==> config.mk <==
export PLATFORM = asap7
export DESIGN_NAME = mc_controller
export DESIGN_NICKNAME = d
export VERILOG_FILES = /design/src/rtl/mc_controller.sv
export SDC_FILE = /design/constraint.sdc
export NUM_CORES = 1
export LEC_CHECK = 0
export ABC_AREA = 1
export BUFFER_PORTS_ARGS = -buffer_cell BUFx4_ASAP7_75t_R
export CAP_MARGIN = 20
export CORE_MARGIN = 1
export CORE_UTILIZATION = 50
export CORNER = TC
export DETAILED_ROUTE_END_ITERATION = 16
export PLACE_DENSITY_LB_ADDON = 0.3
export RECOVER_POWER = 100
export SLEW_MARGIN = 20
export SYNTH_ARGS = -nofsm -noshare
export SYNTH_HDL_FRONTEND = slang
export SYNTH_SLANG_ARGS = --single-unit
export TNS_END_PERCENT = 30
==> constraint.sdc <==
# times in ps, capacitances in fF
create_clock -name clk -period 285 [get_ports clk]
set_input_delay 0 -clock clk [delete_from_list [all_inputs] [get_ports clk]]
set_output_delay 0 -clock clk [all_outputs]
set_load 5 [all_outputs]
==> src/rtl/mc_controller.sv <==
// Control FSM for the 16-bit multicycle RISC datapath: sequences fetch,
// decode, execute and writeback, and drives every datapath select and strobe.
module mc_controller (
  input  logic       clk,
  input  logic       reset,
  input  logic [3:0] opcode,
  input  logic [1:0] cz_field,
  input  logic       compare,
  output logic [2:0] Mux1_alu_B,
  output logic [2:0] Mux2_alu_A,
  output logic [1:0] Mux3_RF_wen,
  output logic [2:0] Mux4_RF_wadd,
  output logic [1:0] Mux5_RF_read2,
  output logic       Mux6_RF_dataIn,
  output logic [1:0] Mux8_memwrite,
  output logic       Mux9_memDataIn,
  output logic       ALU_op,
  output logic       CZen,
  output logic       memRead,
  output logic       wIR,
  output logic       wtmpA,
  output logic [2:0] counter
);

  localparam int unsigned CNT_W = 3;
  localparam logic [CNT_W-1:0] CNT_LAST = CNT_W'(7);

  // Opcodes (IR[15:12])
  localparam logic [3:0] OP_ADD = 4'b0000;
  localparam logic [3:0] OP_ADI = 4'b0001;
  localparam logic [3:0] OP_NDU = 4'b0010;
  localparam logic [3:0] OP_LHI = 4'b0011;
  localparam logic [3:0] OP_LW  = 4'b0100;
  localparam logic [3:0] OP_SW  = 4'b0101;
  localparam logic [3:0] OP_LM  = 4'b0110;
  localparam logic [3:0] OP_SM  = 4'b0111;
  localparam logic [3:0] OP_JAL = 4'b1000;
  localparam logic [3:0] OP_JLR = 4'b1001;
  localparam logic [3:0] OP_BEQ = 4'b1100;

  // ALU B operand select
  localparam logic [2:0] B_ZERO = 3'd0;
  localparam logic [2:0] B_RB   = 3'd2;
  localparam logic [2:0] B_IMM6 = 3'd3;
  localparam logic [2:0] B_CNT  = 3'd4;
  // ALU A operand select
  localparam logic [2:0] A_ZERO = 3'd0;
  localparam logic [2:0] A_ONE  = 3'd1;
  localparam logic [2:0] A_SHL7 = 3'd2;
  localparam logic [2:0] A_IMM6 = 3'd3;
  localparam logic [2:0] A_IMM9 = 3'd4;
  localparam logic [2:0] A_RA   = 3'd5;
  localparam logic [2:0] A_TMPA = 3'd6;
  // Register-file write enable source
  localparam logic [1:0] WEN_ON  = 2'd1;
  localparam logic [1:0] WEN_CZ  = 2'd2;
  localparam logic [1:0] WEN_BIT = 2'd3;
  // Register-file write address select
  localparam logic [2:0] WA_IR119 = 3'd0;
  localparam logic [2:0] WA_IR53  = 3'd1;
  localparam logic [2:0] WA_CNT   = 3'd2;
  localparam logic [2:0] WA_R7    = 3'd3;
  localparam logic [2:0] WA_IR86  = 3'd4;
  // Register-file second read port select
  localparam logic [1:0] RD_IR86 = 2'd0;
  localparam logic [1:0] RD_CNT  = 2'd1;
  localparam logic [1:0] RD_R7   = 2'd2;
  // Register-file write data select
  localparam logic DIN_MEM = 1'b0;
  localparam logic DIN_T1  = 1'b1;
  // Memory write strobe source
  localparam logic [1:0] MW_ON  = 2'd1;
  localparam logic [1:0] MW_BIT = 2'd2;
  // Memory write data select
  localparam logic MD_A = 1'b0;
  localparam logic MD_B = 1'b1;

  // ADD and NDU get their own execute states, and the register-type
  // writeback is split by cz_field, so every output stays a pure state decode.
  typedef enum logic [4:0] {
    S_RESET, S_IF0, S_IF1, S_IF2, S_DEC,
    S_EX_ADD, S_EX_NDU, S_WB_RU, S_WB_RC,
    S_EX_I, S_WB_I, S_EX_H, S_WB_H,
    S_EA, S_MEM_LW, S_MEM_SW,
    S_EX_B, S_BR1, S_BR2,
    S_J1, S_J2_AL, S_J2_LR, S_J3,
    S_LM_A, S_LM_M, S_SM_A, S_SM_M
  } state_e;

  state_e           state_q, state_d;
  logic [CNT_W-1:0] counter_q, counter_d;

  assign counter = counter_q;

  // State and LM/SM counter registers; reset drops to RESET immediately
  always_ff @(posedge clk or negedge reset) begin
    if (!reset) begin
      state_q   <= S_RESET;
      counter_q <= '0;
    end else begin
      state_q   <= state_d;
      counter_q <= counter_d;
    end
  end

  // Next-state, counter update and Moore output decode
  always_comb begin
    state_d        = state_q;
    counter_d      = counter_q;
    Mux1_alu_B     = B_ZERO;
    Mux2_alu_A     = A_ZERO;
    Mux3_RF_wen    = 2'd0;
    Mux4_RF_wadd   = WA_IR119;
    Mux5_RF_read2  = RD_IR86;
    Mux6_RF_dataIn = DIN_MEM;
    Mux8_memwrite  = 2'd0;
    Mux9_memDataIn = MD_A;
    ALU_op         = 1'b0;
    CZen           = 1'b0;
    memRead        = 1'b0;
    wIR            = 1'b0;
    wtmpA          = 1'b0;

    case (state_q)
      S_RESET: state_d = S_IF0;
      S_IF0: begin
        Mux5_RF_read2 = RD_R7;
        Mux1_alu_B    = B_RB;
        state_d       = S_IF1;
      end
      S_IF1: begin
        memRead       = 1'b1;
        wIR           = 1'b1;
        Mux2_alu_A    = A_ONE;
        Mux1_alu_B    = B_RB;
        Mux5_RF_read2 = RD_R7;
        state_d       = S_IF2;
      end
      S_IF2: begin
        Mux3_RF_wen    = WEN_ON;
        Mux4_RF_wadd   = WA_R7;
        Mux6_RF_dataIn = DIN_T1;
        state_d        = S_DEC;
      end
      S_DEC: begin
        wtmpA     = 1'b1;
        counter_d = '0;
        case (opcode)
          OP_ADD:  state_d = S_EX_ADD;
          OP_NDU:  state_d = S_EX_NDU;
          OP_ADI:  state_d = S_EX_I;
          OP_LHI:  state_d = S_EX_H;
          OP_LW:   state_d = S_EA;
          OP_SW:   state_d = S_EA;
          OP_BEQ:  state_d = S_EX_B;
          OP_JAL:  state_d = S_J1;
          OP_JLR:  state_d = S_J1;
          OP_LM:   state_d = S_LM_A;
          OP_SM:   state_d = S_SM_A;
          default: state_d = S_IF0;
        endcase
      end
      S_EX_ADD, S_EX_NDU: begin
        Mux2_alu_A    = A_RA;
        Mux1_alu_B    = B_RB;
        Mux5_RF_read2 = RD_IR86;
        ALU_op        = (state_q == S_EX_NDU);
        CZen          = 1'b1;
        state_d       = (cz_field == 2'b00) ? S_WB_RU : S_WB_RC;
      end
      S_WB_RU, S_WB_RC: begin
        Mux3_RF_wen    = (state_q == S_WB_RU) ? WEN_ON : WEN_CZ;
        Mux4_RF_wadd   = WA_IR53;
        Mux6_RF_dataIn = DIN_T1;
        state_d        = S_IF0;
      end
      S_EX_I: begin
        Mux2_alu_A = A_RA;
        Mux1_alu_B = B_IMM6;
        CZen       = 1'b1;
        state_d    = S_WB_I;
      end
      S_WB_I: begin
        Mux3_RF_wen    = WEN_ON;
        Mux4_RF_wadd   = WA_IR86;
        Mux6_RF_dataIn = DIN_T1;
        state_d        = S_IF0;
      end
      S_EX_H: begin
        Mux2_alu_A = A_SHL7;
        Mux1_alu_B = B_ZERO;
        state_d    = S_WB_H;
      end
      S_WB_H: begin
        Mux3_RF_wen    = WEN_ON;
        Mux4_RF_wadd   = WA_IR119;
        Mux6_RF_dataIn = DIN_T1;
        state_d        = S_IF0;
      end
      S_EA: begin
        Mux2_alu_A    = A_IMM6;
        Mux1_alu_B    = B_RB;
        Mux5_RF_read2 = RD_IR86;
        state_d       = (opcode == OP_SW) ? S_MEM_SW : S_MEM_LW;
      end
      S_MEM_LW: begin
        memRead        = 1'b1;
        Mux3_RF_wen    = WEN_ON;
        Mux4_RF_wadd   = WA_IR119;
        Mux6_RF_dataIn = DIN_MEM;
        state_d        = S_IF0;
      end
      S_MEM_SW: begin
        Mux8_memwrite  = MW_ON;
        Mux9_memDataIn = MD_A;
        state_d        = S_IF0;
      end
      S_EX_B: begin
        Mux2_alu_A    = A_RA;
        Mux1_alu_B    = B_RB;
        Mux5_RF_read2 = RD_IR86;
        state_d       = compare ? S_BR1 : S_IF0;
      end
      // R7 already holds PC+1 here, so the target is PC+1+imm6
      S_BR1: begin
        Mux2_alu_A    = A_IMM6;
        Mux1_alu_B    = B_RB;
        Mux5_RF_read2 = RD_R7;
        state_d       = S_BR2;
      end
      S_BR2: begin
        Mux3_RF_wen    = WEN_ON;
        Mux4_RF_wadd   = WA_R7;
        Mux6_RF_dataIn = DIN_T1;
        state_d        = S_IF0;
      end
      S_J1: begin
        Mux2_alu_A    = A_ZERO;
        Mux1_alu_B    = B_RB;
        Mux5_RF_read2 = RD_R7;
        state_d       = (opcode == OP_JAL) ? S_J2_AL : S_J2_LR;
      end
      S_J2_AL, S_J2_LR: begin
        Mux3_RF_wen    = WEN_ON;
        Mux4_RF_wadd   = WA_IR119;
        Mux6_RF_dataIn = DIN_T1;
        Mux1_alu_B     = B_RB;
        Mux2_alu_A     = (state_q == S_J2_AL) ? A_IMM9 : A_ZERO;
        Mux5_RF_read2  = (state_q == S_J2_AL) ? RD_R7 : RD_IR86;
        state_d        = S_J3;
      end
      S_J3: begin
        Mux3_RF_wen    = WEN_ON;
        Mux4_RF_wadd   = WA_R7;
        Mux6_RF_dataIn = DIN_T1;
        state_d        = S_IF0;
      end
      S_LM_A, S_SM_A: begin
        Mux2_alu_A = A_TMPA;
        Mux1_alu_B = B_CNT;
        state_d    = (state_q == S_LM_A) ? S_LM_M : S_SM_M;
      end
      // Every register slot is visited; the IR mask only gates the strobe
      S_LM_M: begin
        memRead        = 1'b1;
        Mux3_RF_wen    = WEN_BIT;
        Mux4_RF_wadd   = WA_CNT;
        Mux6_RF_dataIn = DIN_MEM;
        if (counter_q == CNT_LAST) begin
          state_d = S_IF0;
        end else begin
          counter_d = counter_q + CNT_W'(1);
          state_d   = S_LM_A;
        end
      end
      S_SM_M: begin
        Mux8_memwrite  = MW_BIT;
        Mux5_RF_read2  = RD_CNT;
        Mux9_memDataIn = MD_B;
        if (counter_q == CNT_LAST) begin
          state_d = S_IF0;
        end else begin
          counter_d = counter_q + CNT_W'(1);
          state_d   = S_SM_A;
        end
      end
      default: state_d = S_RESET;
    endcase
  end

endmodule

# Word-level counts from Yosys, hierarchy flattened
# Memory sizes are Yosys's and may differ from the RTL's.
# Index checks and enable logic that the tools add are counted.
# classes
add_sub_neg	1
n_eq_ne	30
n_mux	26
reduce_logical	19
# ops
operator	n
5-bit one-hot mux with 16 select lines	1
5-bit equality test, second input constant	11
5-bit by 4-bit equality test with 1-bit output, second input constant	8
5-bit by 3-bit equality test with 1-bit output, second input constant	4
3-bit one-hot mux with 6 select lines	1
9-bit OR reduction	2
5-bit 2-to-1 mux	3
2-bit one-hot mux with 3 select lines	2
3-bit one-hot mux with 4 select lines	1
2-bit OR reduction	6
5-bit by 2-bit equality test with 1-bit output, second input constant	2
10-bit OR reduction	1
1-bit 2-to-1 mux	9
3-bit one-hot mux with 3 select lines	1
3-bit OR reduction	3
4-bit OR reduction	2
8-bit OR reduction	1
2-bit 2-to-1 mux	3
3-bit 2-to-1 mux	2
3-bit one-hot mux with 2 select lines	1
5-bit by 1-bit equality test with 1-bit output, second input constant	1
5-bit logical NOT	1
4-bit by 3-bit equality test with 1-bit output, second input constant	1
4-bit equality test, second input constant	1
other kinds (8)	8
# totals
register_bits	8
rom_bits	80
inputBits	9
output_inout_bits	25
word_cells	79
n_memories	1
# memory_table
name	depth	word_bits	read_ports	rd_clocked_by_memory_dff	write_ports	line	text
(name not given)	16	5	1	0	0	148	case (opcode)

# Logic depth before layout (Yosys ltp)
# Gate-level depths: netlist of run 1.
# depth
word_depth	4
depth_mapped	9

# Least setup slack after synthesis of run 1
# No wires, ideal clock.
# synth_path
path_kind	register -> register
start	register state_q[1]
end	register counter_q[0] (netlist: counter[0])
setup_ps	22.5
t_arrival_ps	238.7
required_ps	262.5
setup_slack_ps	23.8
stages_incl_launch_ff	6
n_path_buf	0
period_less_slack_ps	261.2
path_cell_list	DFFASRHQNx1 NAND2x2 NOR2x2 AOI21x1 NAND3x1 NAND2x1
# synth_between
elab_chain_cells	4
# synth_lines
element	line	text
start, declared	90	state_e state_q, state_d;
start signal, assigned	101	state_q <= state_d;
5-bit equality test	124	case (state_q)
2-bit OR reduction (no source line)	-	
2-bit inequality test (no source line) / 2-bit nonzero test (equally long branches)	-	
2-bit AND reduction (no source line)	-	
end signal, assigned	102	counter_q <= counter_d;
end, declared	91	logic [CNT_W-1:0] counter_q, counter_d;
# Several ways; a longest one is shown, not always the timed one.
# A chain may end at the register's enable or synchronous reset.

# Worst setup path in the final report of run 1
# layout_path
start	register state_q[1]
end	output Mux2_alu_A[1]
# layout_between
elab_chain_cells	3
# layout_lines
element	line	text
5-bit by 3-bit equality test with 1-bit output, or another cell as far along	124	
4-bit OR reduction (no source line), or another cell as far along	-	
3-bit one-hot mux with 6 select lines (*)	124	
end, declared	10	output logic [2:0] Mux2_alu_A,
# Mark *: on every way between the ends. The rest lies on a longest branch, timed or not.

==> results.yml, run 1 <==
finish:
  mostFrequentLayoutCells: "NAND2x1, BUFx3, BUFx4"
  layout_commonest_cell: "NAND2x1"
  drive_gt1_share_pct: 41.04
  diodes: 0
  fin_nets: 279
  area_growth_pct: 40.52
  final_area_sq_um: 30.03
routing:
  wl_per_cell_microns: 1.783
  drcViolationCount: 0
  viasPerCell: 6.175
  initialDrtViolationCount: 1
  postRouteAntennaNets: 0
  vias: 1939
  first_pass_iters: 2
  wirelength_microns: 560
worst_setup_path:
  critPathRequiredTime_ps: 285
  critical_path_class: "flop to output port"
  critPathCaptureType: "output port"
  path_cells: "INVx3 -> NOR2x2 -> INVx3 -> BUFx3 -> OAI22x1 -> OR2x2 -> BUFx4"
  cp_top_family: "buffers and inverters"
  critPathMostFrequentCell: "INVx3"
  cp_data_arrival_time_ps: 296
  slowest_delay_ps: 82
  startpoint_type: "flop"
  crit_path_max_fanout: 5
  cp_slowest_cell: "DFFASRHQNx1"
  cp.buffers_inverters: 4
sta:
  setup_slack_ps: -10.59
  setup_violations: 9
  tightestPinTransition_ps: 68.89
  fin_crit_sh_pct: 103.7
  rsz0062_at_grt: "true"
  finalCriticalPeriod_ps: 295.6
  fmax_ghz: 3.383
  final_max_slew_viol_count: 0
  relSlewSlack_pct: 78.47
  hold_viol: 0
  clock_skew_ps: 2.218
  fin_tns_setup_ps: -62.07
logic_synthesis:
  synth_seq_area_share_pct: 14.19
  syn_inst: 191
  synth.distinct_cells: 30
  synth.avg_cell_area_sq_um: 0.1119
  syn_area_sq_um: 21.37
  synth.top_cells.by_area: "NAND2x1, DFFASRHQNx1, NOR2x1, NOR3x1, NAND3x1"
  synth_top_area_share_pct: 15.96
  ys_ff_latch: 8
  yosysWarnings: 1
  synth_largest_area_cell: "NAND2x1"
placed_design:
  placed_area_sq_um: 26.39
  dp_slack_ps: 7.915
  place_congestion: 0.4980
  hpwlAfterDp_microns: 375.2
  numPortBuffers: 33
floorplanning:
  num_rows: 23
  die_w_microns: 8.538
  die_height_microns: 8.538
  io_pins: 34
  start_util_pct: 53.11
  core_area_sq_um: 40.24
  die_area_sq_um: 72.90
run_status:
  violations: "setup timing"
  status: "finished, violations left"
power:
  comb_power_share_pct: 87.4
  switching_power_w: 0.0003914
  power_frac_seq_pct: 9.5
  p_sw_share_pct: 55.24
  p_int_w: 0.0003172
  power_density_nw_per_um2: 23590
  p_clk_share_pct: 3.1
  ir_drop_mv: 10.31
  power_leakage_nw: 28.86
grt:
  grt_pass1_vias: 1735
  grt_max_degree: 14
  grt_use_total_pct: 9.151
  overflow: 0
  grt_pass1_wl_microns: 809
clock_network:
  cts_buffers: 3
  cts_tree: "built"
  cts.path.max_buffers: 2
  root_buffer: "BUFx2"
  clk_latency_ps: 38
  clock_sinks: 8
  clkTransAtPathRegs_ps: 16
  htreeDepth: 1
worst_hold_path:
  min_path_type: "primary input to flop"
job:
  cap_violations: 0
==> worst min-delay path, stage by stage <==
cell     delay [ps]
BUFx4            21
NAND2x1          10
AOI21x1          13
NAND3x1          12
==> sequential cells by signal (all words and copies together), names as in the netlist <==
register  count
counter       3
state_q       5
==> stage by stage <==
step                      hold slack (ps)   power, W  utilization, %  cells
after floorplan                    -21.16  0.0004711               -    198
after global placement              2.350  0.0005854           65.58    279
after detailed placement            2.447  0.0005862           65.58    279
after CTS                           3.523  0.0006754           72.64    306
after global routing                4.628  0.0007280           74.64    314
final                               5.474  0.0007086           74.64    314
==> cell type report <==
| type | instances | area (sq um) |
|---|---|---|
| fillers | 205 | 10.21 |
| clock buffers | 3 | 0.2187 |
| flip-flops and latches | 8 | 3.033 |
| well taps | 46 | 1.341 |
| inverters | 28 | 1.414 |
| repair buffers | 75 | 7.290 |
| tie cells | 8 | 0.3499 |
| multi-input cells | 146 | 16.39 |
==> timing repair <==
action	CTS	global route
setup endpoints to repair	11	9
hold endpoints to repair	8	0
setup buffers	21	8
resized for setup	10	3
pin swaps	9	4
hold buffers	3	0
==> synth_stat cells, drive strengths merged <==
cell,number
AND2,8
AO21,6
OA21,1
OR2,2
OR4,1
NOR3,12
BUF,8
INV,28
AOI22,1
AOI211,1
DFFASRHQN,8
NAND2,43
OAI21,9
OAI22,4
AO221,1
NAND3,11
OR3,2
TIEHI,1
NOR2,35
XNOR2,1
AOI21,8
==> worst paths after layout <==
| check | endpoint | slack (ps) | cells after the start | startpoint |
|---|---|---|---|---|
| max in group asynchronous | state_q[2] | 260 | 4 | reset |
| min in group asynchronous | counter[1] | 11 | 4 | reset |
| max reg2reg | state_q[2] | 10 | 8 | state_q[0] |
| min | state_q[2] | 5 | 4 | opcode[0] |
| min reg2reg | counter[2] | 85 | 3 | counter[2] |
| max | Mux2_alu_A[1] | -11 | 7 | state_q[1] |
==> layer usage <==
metal,track usage (%),wire [microns],up-vias
M1,-,-,746
M2,19.86,182,1034
M3,19.08,294,133
M4,3.191,60,26
M5,2.170,22,0
M6,0,0,0
M7,0,0,-
==> power by group through the flow <==
stage	Clock, W	Combinational (W)	Sequential, W
final	0.0000219	0.000620	0.0000672
after global routing	0.0000237	0.000637	0.0000673
after CTS	0.0000220	0.000587	0.0000664
after detailed placement	0	0.000508	0.0000782
after global placement	0	0.000507	0.0000779
after floorplan	0	0.000406	0.0000649
==> kinds of logic (layout without fill, tap and decap cells) <==
kind of cell           after synthesis  after routing  share of synthesized area (%)
AO/OA/AOI/OAI                       31             31                          17.12
XOR/XNOR                             1              1                         0.7503
buffers and inverters               36            106                          10.91
flip-flops                           8              8                          14.19
other                                1              8                         0.2046
AND/OR/NAND/NOR                    114            114                          56.82
Note: power is estimated with default switching activity, not from simulation.
==> run 2: changes to the inputs <==
Settings changed: REMOVE_ABC_BUFFERS from default to 1.
==> run 2 against run 1 <==
- the flow still finishes with violations (setup timing)
- flip-flop and latch count stayed put
- global-route usage is 0.81 points lower
- register-to-register slack better by 7 ps
- critical path depth is 1 higher
- clock power hardly changed
- wire length is 10% lower
- count of clock-buffer cells in the layout stayed put
==> results.yml, run 2 (synthesis gave the netlist of run 1 again) <==
grt:
  overflow: 0
  grt_pass1_vias: 1676
  grt_pass1_wl_microns: 751
  grt_max_degree: 12
  grt_use_total_pct: 8.345
routing:
  wl_m4_microns: 42
  wirelength_microns: 503
  vias: 1868
  initialDrtViolationCount: 44
  wl_per_cell_microns: 1.628
  m3WireLength_microns: 271
  drcViolationCount: 0
  first_pass_iters: 3
  viasPerCell: 6.045
  postRouteAntennaNets: 0
  m2Wirelength_microns: 178
floorplanning:
  die_area_sq_um: 72.90
  start_util_pct: 53.11
  die_w_microns: 8.538
  io_pins: 34
  core_area_sq_um: 40.24
  die_height_microns: 8.538
  num_rows: 23
power:
  power_frac_seq_pct: 8.6
  p_sw_share_pct: 55.01
  p_int_w: 0.0003170
  power_density_nw_per_um2: 23720
  power_leakage_nw: 28.11
  ir_drop_mv: 8.943
  comb_power_share_pct: 88.3
  switching_power_w: 0.0003877
  p_clk_share_pct: 3.1
finish:
  fin_nets: 274
  largest_register_ffs: 5
  nFillCells: 203
  stdcell_count: 309
  area_growth_pct: 39.02
  diodes: 0
  drive_gt1_share_pct: 41.44
  largest-register: "state_q"
  mostFrequentLayoutCells: "NAND2x1, BUFx4, BUFx3"
  layout_commonest_cell: "NAND2x1"
sta:
  tightestPinTransition_ps: 72.64
  fin_tns_setup_ps: -0.9446
  relSlewSlack_pct: 77.30
  final_max_slew_viol_count: 0
  fmax_ghz: 3.497
  finalCriticalPeriod_ps: 285.9
  hold_viol: 0
  rsz0062_at_grt: "true"
  setup_slack_ps: -0.9446
  clock_skew_ps: 1.767
  fin_worst_hold_slack_ps: 3.515
  fin_crit_sh_pct: 100.3
  setup_violations: 1
clock_network:
  root_buffer: "BUFx2"
  clock_sinks: 8
  htreeDepth: 1
  cts_tree: "built"
  cts_buffers: 3
  clkTransAtPathRegs_ps: 15
  cts.path.max_buffers: 2
  clk_latency_ps: 37
worst_setup_path:
  cp_data_arrival_time_ps: 286
  startpoint_type: "flop"
  critPathRequiredTime_ps: 285
  critical_path_class: "flop to output port"
  critPathCaptureType: "output port"
  crit_path_max_fanout: 7
worst_hold_path:
  min_path_type: "primary input to flop"
run_status:
  status: "finished, violations left"
  violations: "setup timing"
placed_design:
  numPortBuffers: 33
  dp.cells: 274
  dp_slack_ps: 4.423
  hpwlAfterDp_microns: 382
  place_congestion: 0.4933
job:
  cap_violations: 0
==> run 2: cell types whose count changed in the layout (fill, tap and decap cells not counted), moves of 2 or more <==
cell | before | now
BUFx3 | 35 | 29
INVx3 | 3 | 5
INVx1 | 21 | 19
NOR2x2 | 5 | 7
NOR2x1 | 30 | 28
==> run 2: power by group through the flow <==
| stage | sequential, W | combinational, W | clock [W] |
|---|---|---|---|
| after global routing | 0.0000619 | 0.000643 | 0.0000230 |
| after floorplan | 0.0000925 | 0.000356 | 0 |
| after CTS | 0.0000612 | 0.000562 | 0.0000215 |
| after detailed placement | 0.0000712 | 0.000507 | 0 |
| final | 0.0000607 | 0.000623 | 0.0000216 |
| after global placement | 0.0000706 | 0.000505 | 0 |
==> run 2: worst paths after layout <==
check,from,end,slack (ps),depth (start not counted)
min in group asynchronous,reset,state_q[4],13,4
min reg2reg,counter[2],counter[2],85,3
max,state_q[3],Mux3_RF_wen[0],-0.9,8
max reg2reg,state_q[3],counter[1],17,8
min,opcode[0],state_q[2],4,4
max in group asynchronous,reset,state_q[2],258,4
==> run 2: stage by stage <==
| stage | power [W] | instance area (sq um) | utilization (%) |
|---|---|---|---|
| detailed placement | 0.0005783 | 25.95 | 64.49 |
| global placement | 0.0005757 | 25.95 | 64.49 |
| global route | 0.0007281 | 29.71 | 73.84 |
| CTS | 0.0006451 | 27.82 | 69.13 |
| floorplan | 0.0004489 | 20.75 | - |
| finish | 0.0007048 | 29.71 | 73.84 |
==> run 2: cell type report <==
type                       instances  area (sq um)  area share, %
inverter                          28         1.473          4.956
tie                                8        0.3499          1.178
timing repair buffer              70         6.838          23.01
tap                               46         1.341          4.514
sequential                         8         3.033          10.21
clock buffer                       3        0.2187         0.7360
multi-input combinational        146         16.46          55.40
==> run 2: critical path, cell delays in order, from the launching register on <==
cell         delay, ps
DFFASRHQNx1         58
BUFx6f              26
INVx3               16
NAND2x1             29
NOR3x1              33
AO21x1              31
NOR2x1              12
NAND2x1              9
BUFx4               30
==> run 2: layer usage <==
metal,vias up,track usage (%),share of wire [%]
M4,19,1.418,8.3
M6,0,0,0
M5,0,1.488,2.4
M2,1007,18.33,35
M1,736,-,-
M3,106,18.72,54
M7,-,0,0
==> run 2: timing repair <==
action | CTS | global route
hold endpoints to repair | 8 | 0
endpoints found under the setup margin | 11 | 10
pin swaps | 4 | 7
gates resized for setup | 10 | 8
hold buffers | 3 | 0
setup buffers | 10 | 19
==> run 3: changes to the inputs <==
Settings changed: ABC_AREA 1 to default.
==> run 3 against run 2 <==
- design area shrank 23%
- fmax grew 2.9%
- utilization shrank 5.7 points
- global-route usage shrank 0.068 points
- final cell count shrank 19%
- first-iteration DRC count grew 50%
- flip-flop and latch count is the same
- the run now ends clean
- sequential power shrank 11%
- clock power grew 2%
- count of clock-buffer cells in the layout is the same
- largest power group unchanged
- power shrank 18%
==> results.yml, run 3 <==
run_status:
  status: "finished, final reports clean"
logic_synthesis:
  synth_top_area_share_pct: 16.90
  synthArstFlopShare_pct: 100.0
  syn_inst: 167
  synth.avg_cell_area_sq_um: 0.1075
  yosysWarnings: 1
  syn_area_sq_um: 17.95
  synth_seq_area_share_pct: 16.90
  netlist_top_cells_count: "AO21x1, AND3x1, AND2x2, INVx1, BUFx2"
  synth.top_cells.by_area: "DFFASRHQNx1, AO21x1, AND3x1, AND2x2, AO22x1"
  synth_largest_area_cell: "DFFASRHQNx1"
  ys_ff_latch: 8
  yosysMostFrequentCell: "AO21x1"
  synth.distinct_cells: 32
  synthFlopType: "DFFASRHQNx1"
grt:
  grt_use_total_pct: 8.277
  grt_max_degree: 23
  grt_pass1_wl_microns: 715
  grt_pass1_vias: 1559
  overflow: 0
floorplanning:
  io_pins: 34
  die_height_microns: 7.991
  die_area_sq_um: 63.86
  num_rows: 21
  start_util_pct: 53.29
  core_area_sq_um: 33.68
  die_w_microns: 7.991
worst_setup_path:
  crit_path_max_fanout: 10
  cp_slowest_cell: "DFFASRHQNx1"
  path_cells: "BUFx6f -> BUFx3 -> NOR2x1 -> AND2x2 -> AO21x1 -> AO32x1 -> BUFx4"
  critical_path_class: "flop to output port"
  startpoint_type: "flop"
  critPathCaptureType: "output port"
  slowest_delay_ps: 59
  critPathRequiredTime_ps: 285
  cp_data_arrival_time_ps: 278
clock_network:
  root_buffer: "BUFx2"
  clock_sinks: 8
  cts_buffers: 3
  clk_latency_ps: 37
  htreeDepth: 1
  cts.path.max_buffers: 2
  cts_tree: "built"
  clkTransAtPathRegs_ps: 16
routing:
  vias: 1743
  initialDrtViolationCount: 66
  wirelength_microns: 441
  wl_per_cell_microns: 1.771
  drcViolationCount: 0
  first_pass_iters: 2
  postRouteAntennaNets: 0
  viasPerCell: 7.000
sta:
  fin_crit_sh_pct: 97.47
  setup_violations: 0
  final_max_slew_viol_count: 0
  rsz0062_at_grt: "true"
  finalCriticalPeriod_ps: 277.8
  clock_skew_ps: 2.004
  relSlewSlack_pct: 79.13
  fmax_ghz: 3.600
  hold_viol: 0
  tightestPinTransition_ps: 66.79
finish:
  multi_input_area_sq_um: 12.45
  fin_nets: 218
  drive_gt1_share_pct: 44.44
  area_growth_pct: 27.86
  final_core_util_pct: 68.14
  final_area_sq_um: 22.95
  layout.area.seq_sq_um: 3.033
  diodes: 0
  nFillCells: 196
  mostFrequentLayoutCells: "BUFx4, AO21x1, AND3x1"
  layout_commonest_cell: "BUFx4"
  largest_register_ffs: 5
  largest-register: "state_q"
power:
  ir_drop_mv: 5.508
  p_sw_share_pct: 49.05
  p_clk_share_pct: 3.8
  power_density_nw_per_um2: 25330
  switching_power_w: 0.0002852
  power_frac_seq_pct: 9.2
  p_int_w: 0.0002962
  comb_power_share_pct: 87.0
  power_leakage_nw: 21.58
job:
  cap_violations: 0
worst_hold_path:
  min_path_type: "primary input to async pin"
placed_design:
  numPortBuffers: 33
  hpwlAfterDp_microns: 333.6
  place_congestion: 0.5292
  placed_area_sq_um: 21.86
run 3: path summary, 6_finish.rpt:
path                                   from             end  slack (ps)  cells after the start
worst max-delay path             state_q[1]  Mux6_RF_dataIn           7                      7
worst min-delay path                  reset      counter[0]          11                      4
worst max register to register   state_q[0]      state_q[1]          17                      7
worst min register to register   counter[2]      counter[2]          61                      1
max in group asynchronous             reset      state_q[1]         259                      4
min in group clk                cz_field[0]      state_q[0]          26                      4
run 3: layout make-up:
type,instances,share of cell area (%)
Tie cell,8,1.525
Inverter,16,3.367
Clock buffer,3,0.9530
Tap cell,42,5.337
Sequential cell,8,13.21
Timing Repair Buffer,50,21.35
Multi-Input combinational cell,122,54.26
run 3: cell families after synthesis:
logic type	Yosys count	share of synthesized area, %
simple gates	65	32.98
compound gates	53	32.17
buf+inv	36	14.05
flops	8	16.90
xor+xnor	4	3.656
other cells	1	0.2437
run 3: what timing repair did:
item | CTS | global route
gates cloned | 0 | 0
setup endpoints to repair | 7 | 3
setup buffers | 4 | 1
hold buffers | 3 | 0
endpoints found under the hold margin | 8 | 0
resized for setup | 2 | 4
pin swaps | 0 | 0
run 3: critical path: cells and delay by family, from the launching register on:
| family | cells | cell delay, ps |
|---|---|---|
| buffers and inverters | 3 | 82 |
| flip-flops | 1 | 59 |
| AO/OA/AOI/OAI | 2 | 50 |
| AND/OR/NAND/NOR | 2 | 47 |
run 3: power by group through the flow:
stage / Sequential, W / Clock, W / Combinational [W]
finish: 0.0000538 / 0.0000220 / 0.000506
floorplan: 0.0000982 / 0 / 0.000308
global route: 0.0000543 / 0.0000233 / 0.000521
CTS: 0.0000537 / 0.0000221 / 0.000498
global placement: 0.0000618 / 0 / 0.000466
detailed placement: 0.0000623 / 0 / 0.000470
run 3: stage by stage:
step | hold slack, ps | worst slack [ps] | total power (W) | TNS [ps] | instances
global route | 11.46 | -0.1193 | 0.0005986 | -0.1193 | 249
floorplan | -21.16 | -31.71 | 0.0004064 | -180.3 | 154
finish | 11.47 | 7.200 | 0.0005814 | 0 | 249
CTS | 11.82 | 1.736 | 0.0005735 | 0 | 248
global placement | 1.822 | 29.03 | 0.0005276 | 0 | 238
detailed placement | 2.229 | 21.58 | 0.0005326 | 0 | 238
run 3: per-layer routing:
layer	up-vias	wire (microns)	track usage [%]
M3	128	226	16.52
M2	932	151	19.35
M7	-	0	0
M1	664	-	-
M5	0	14	2.590
M6	0	0	0
M4	19	48	1.711
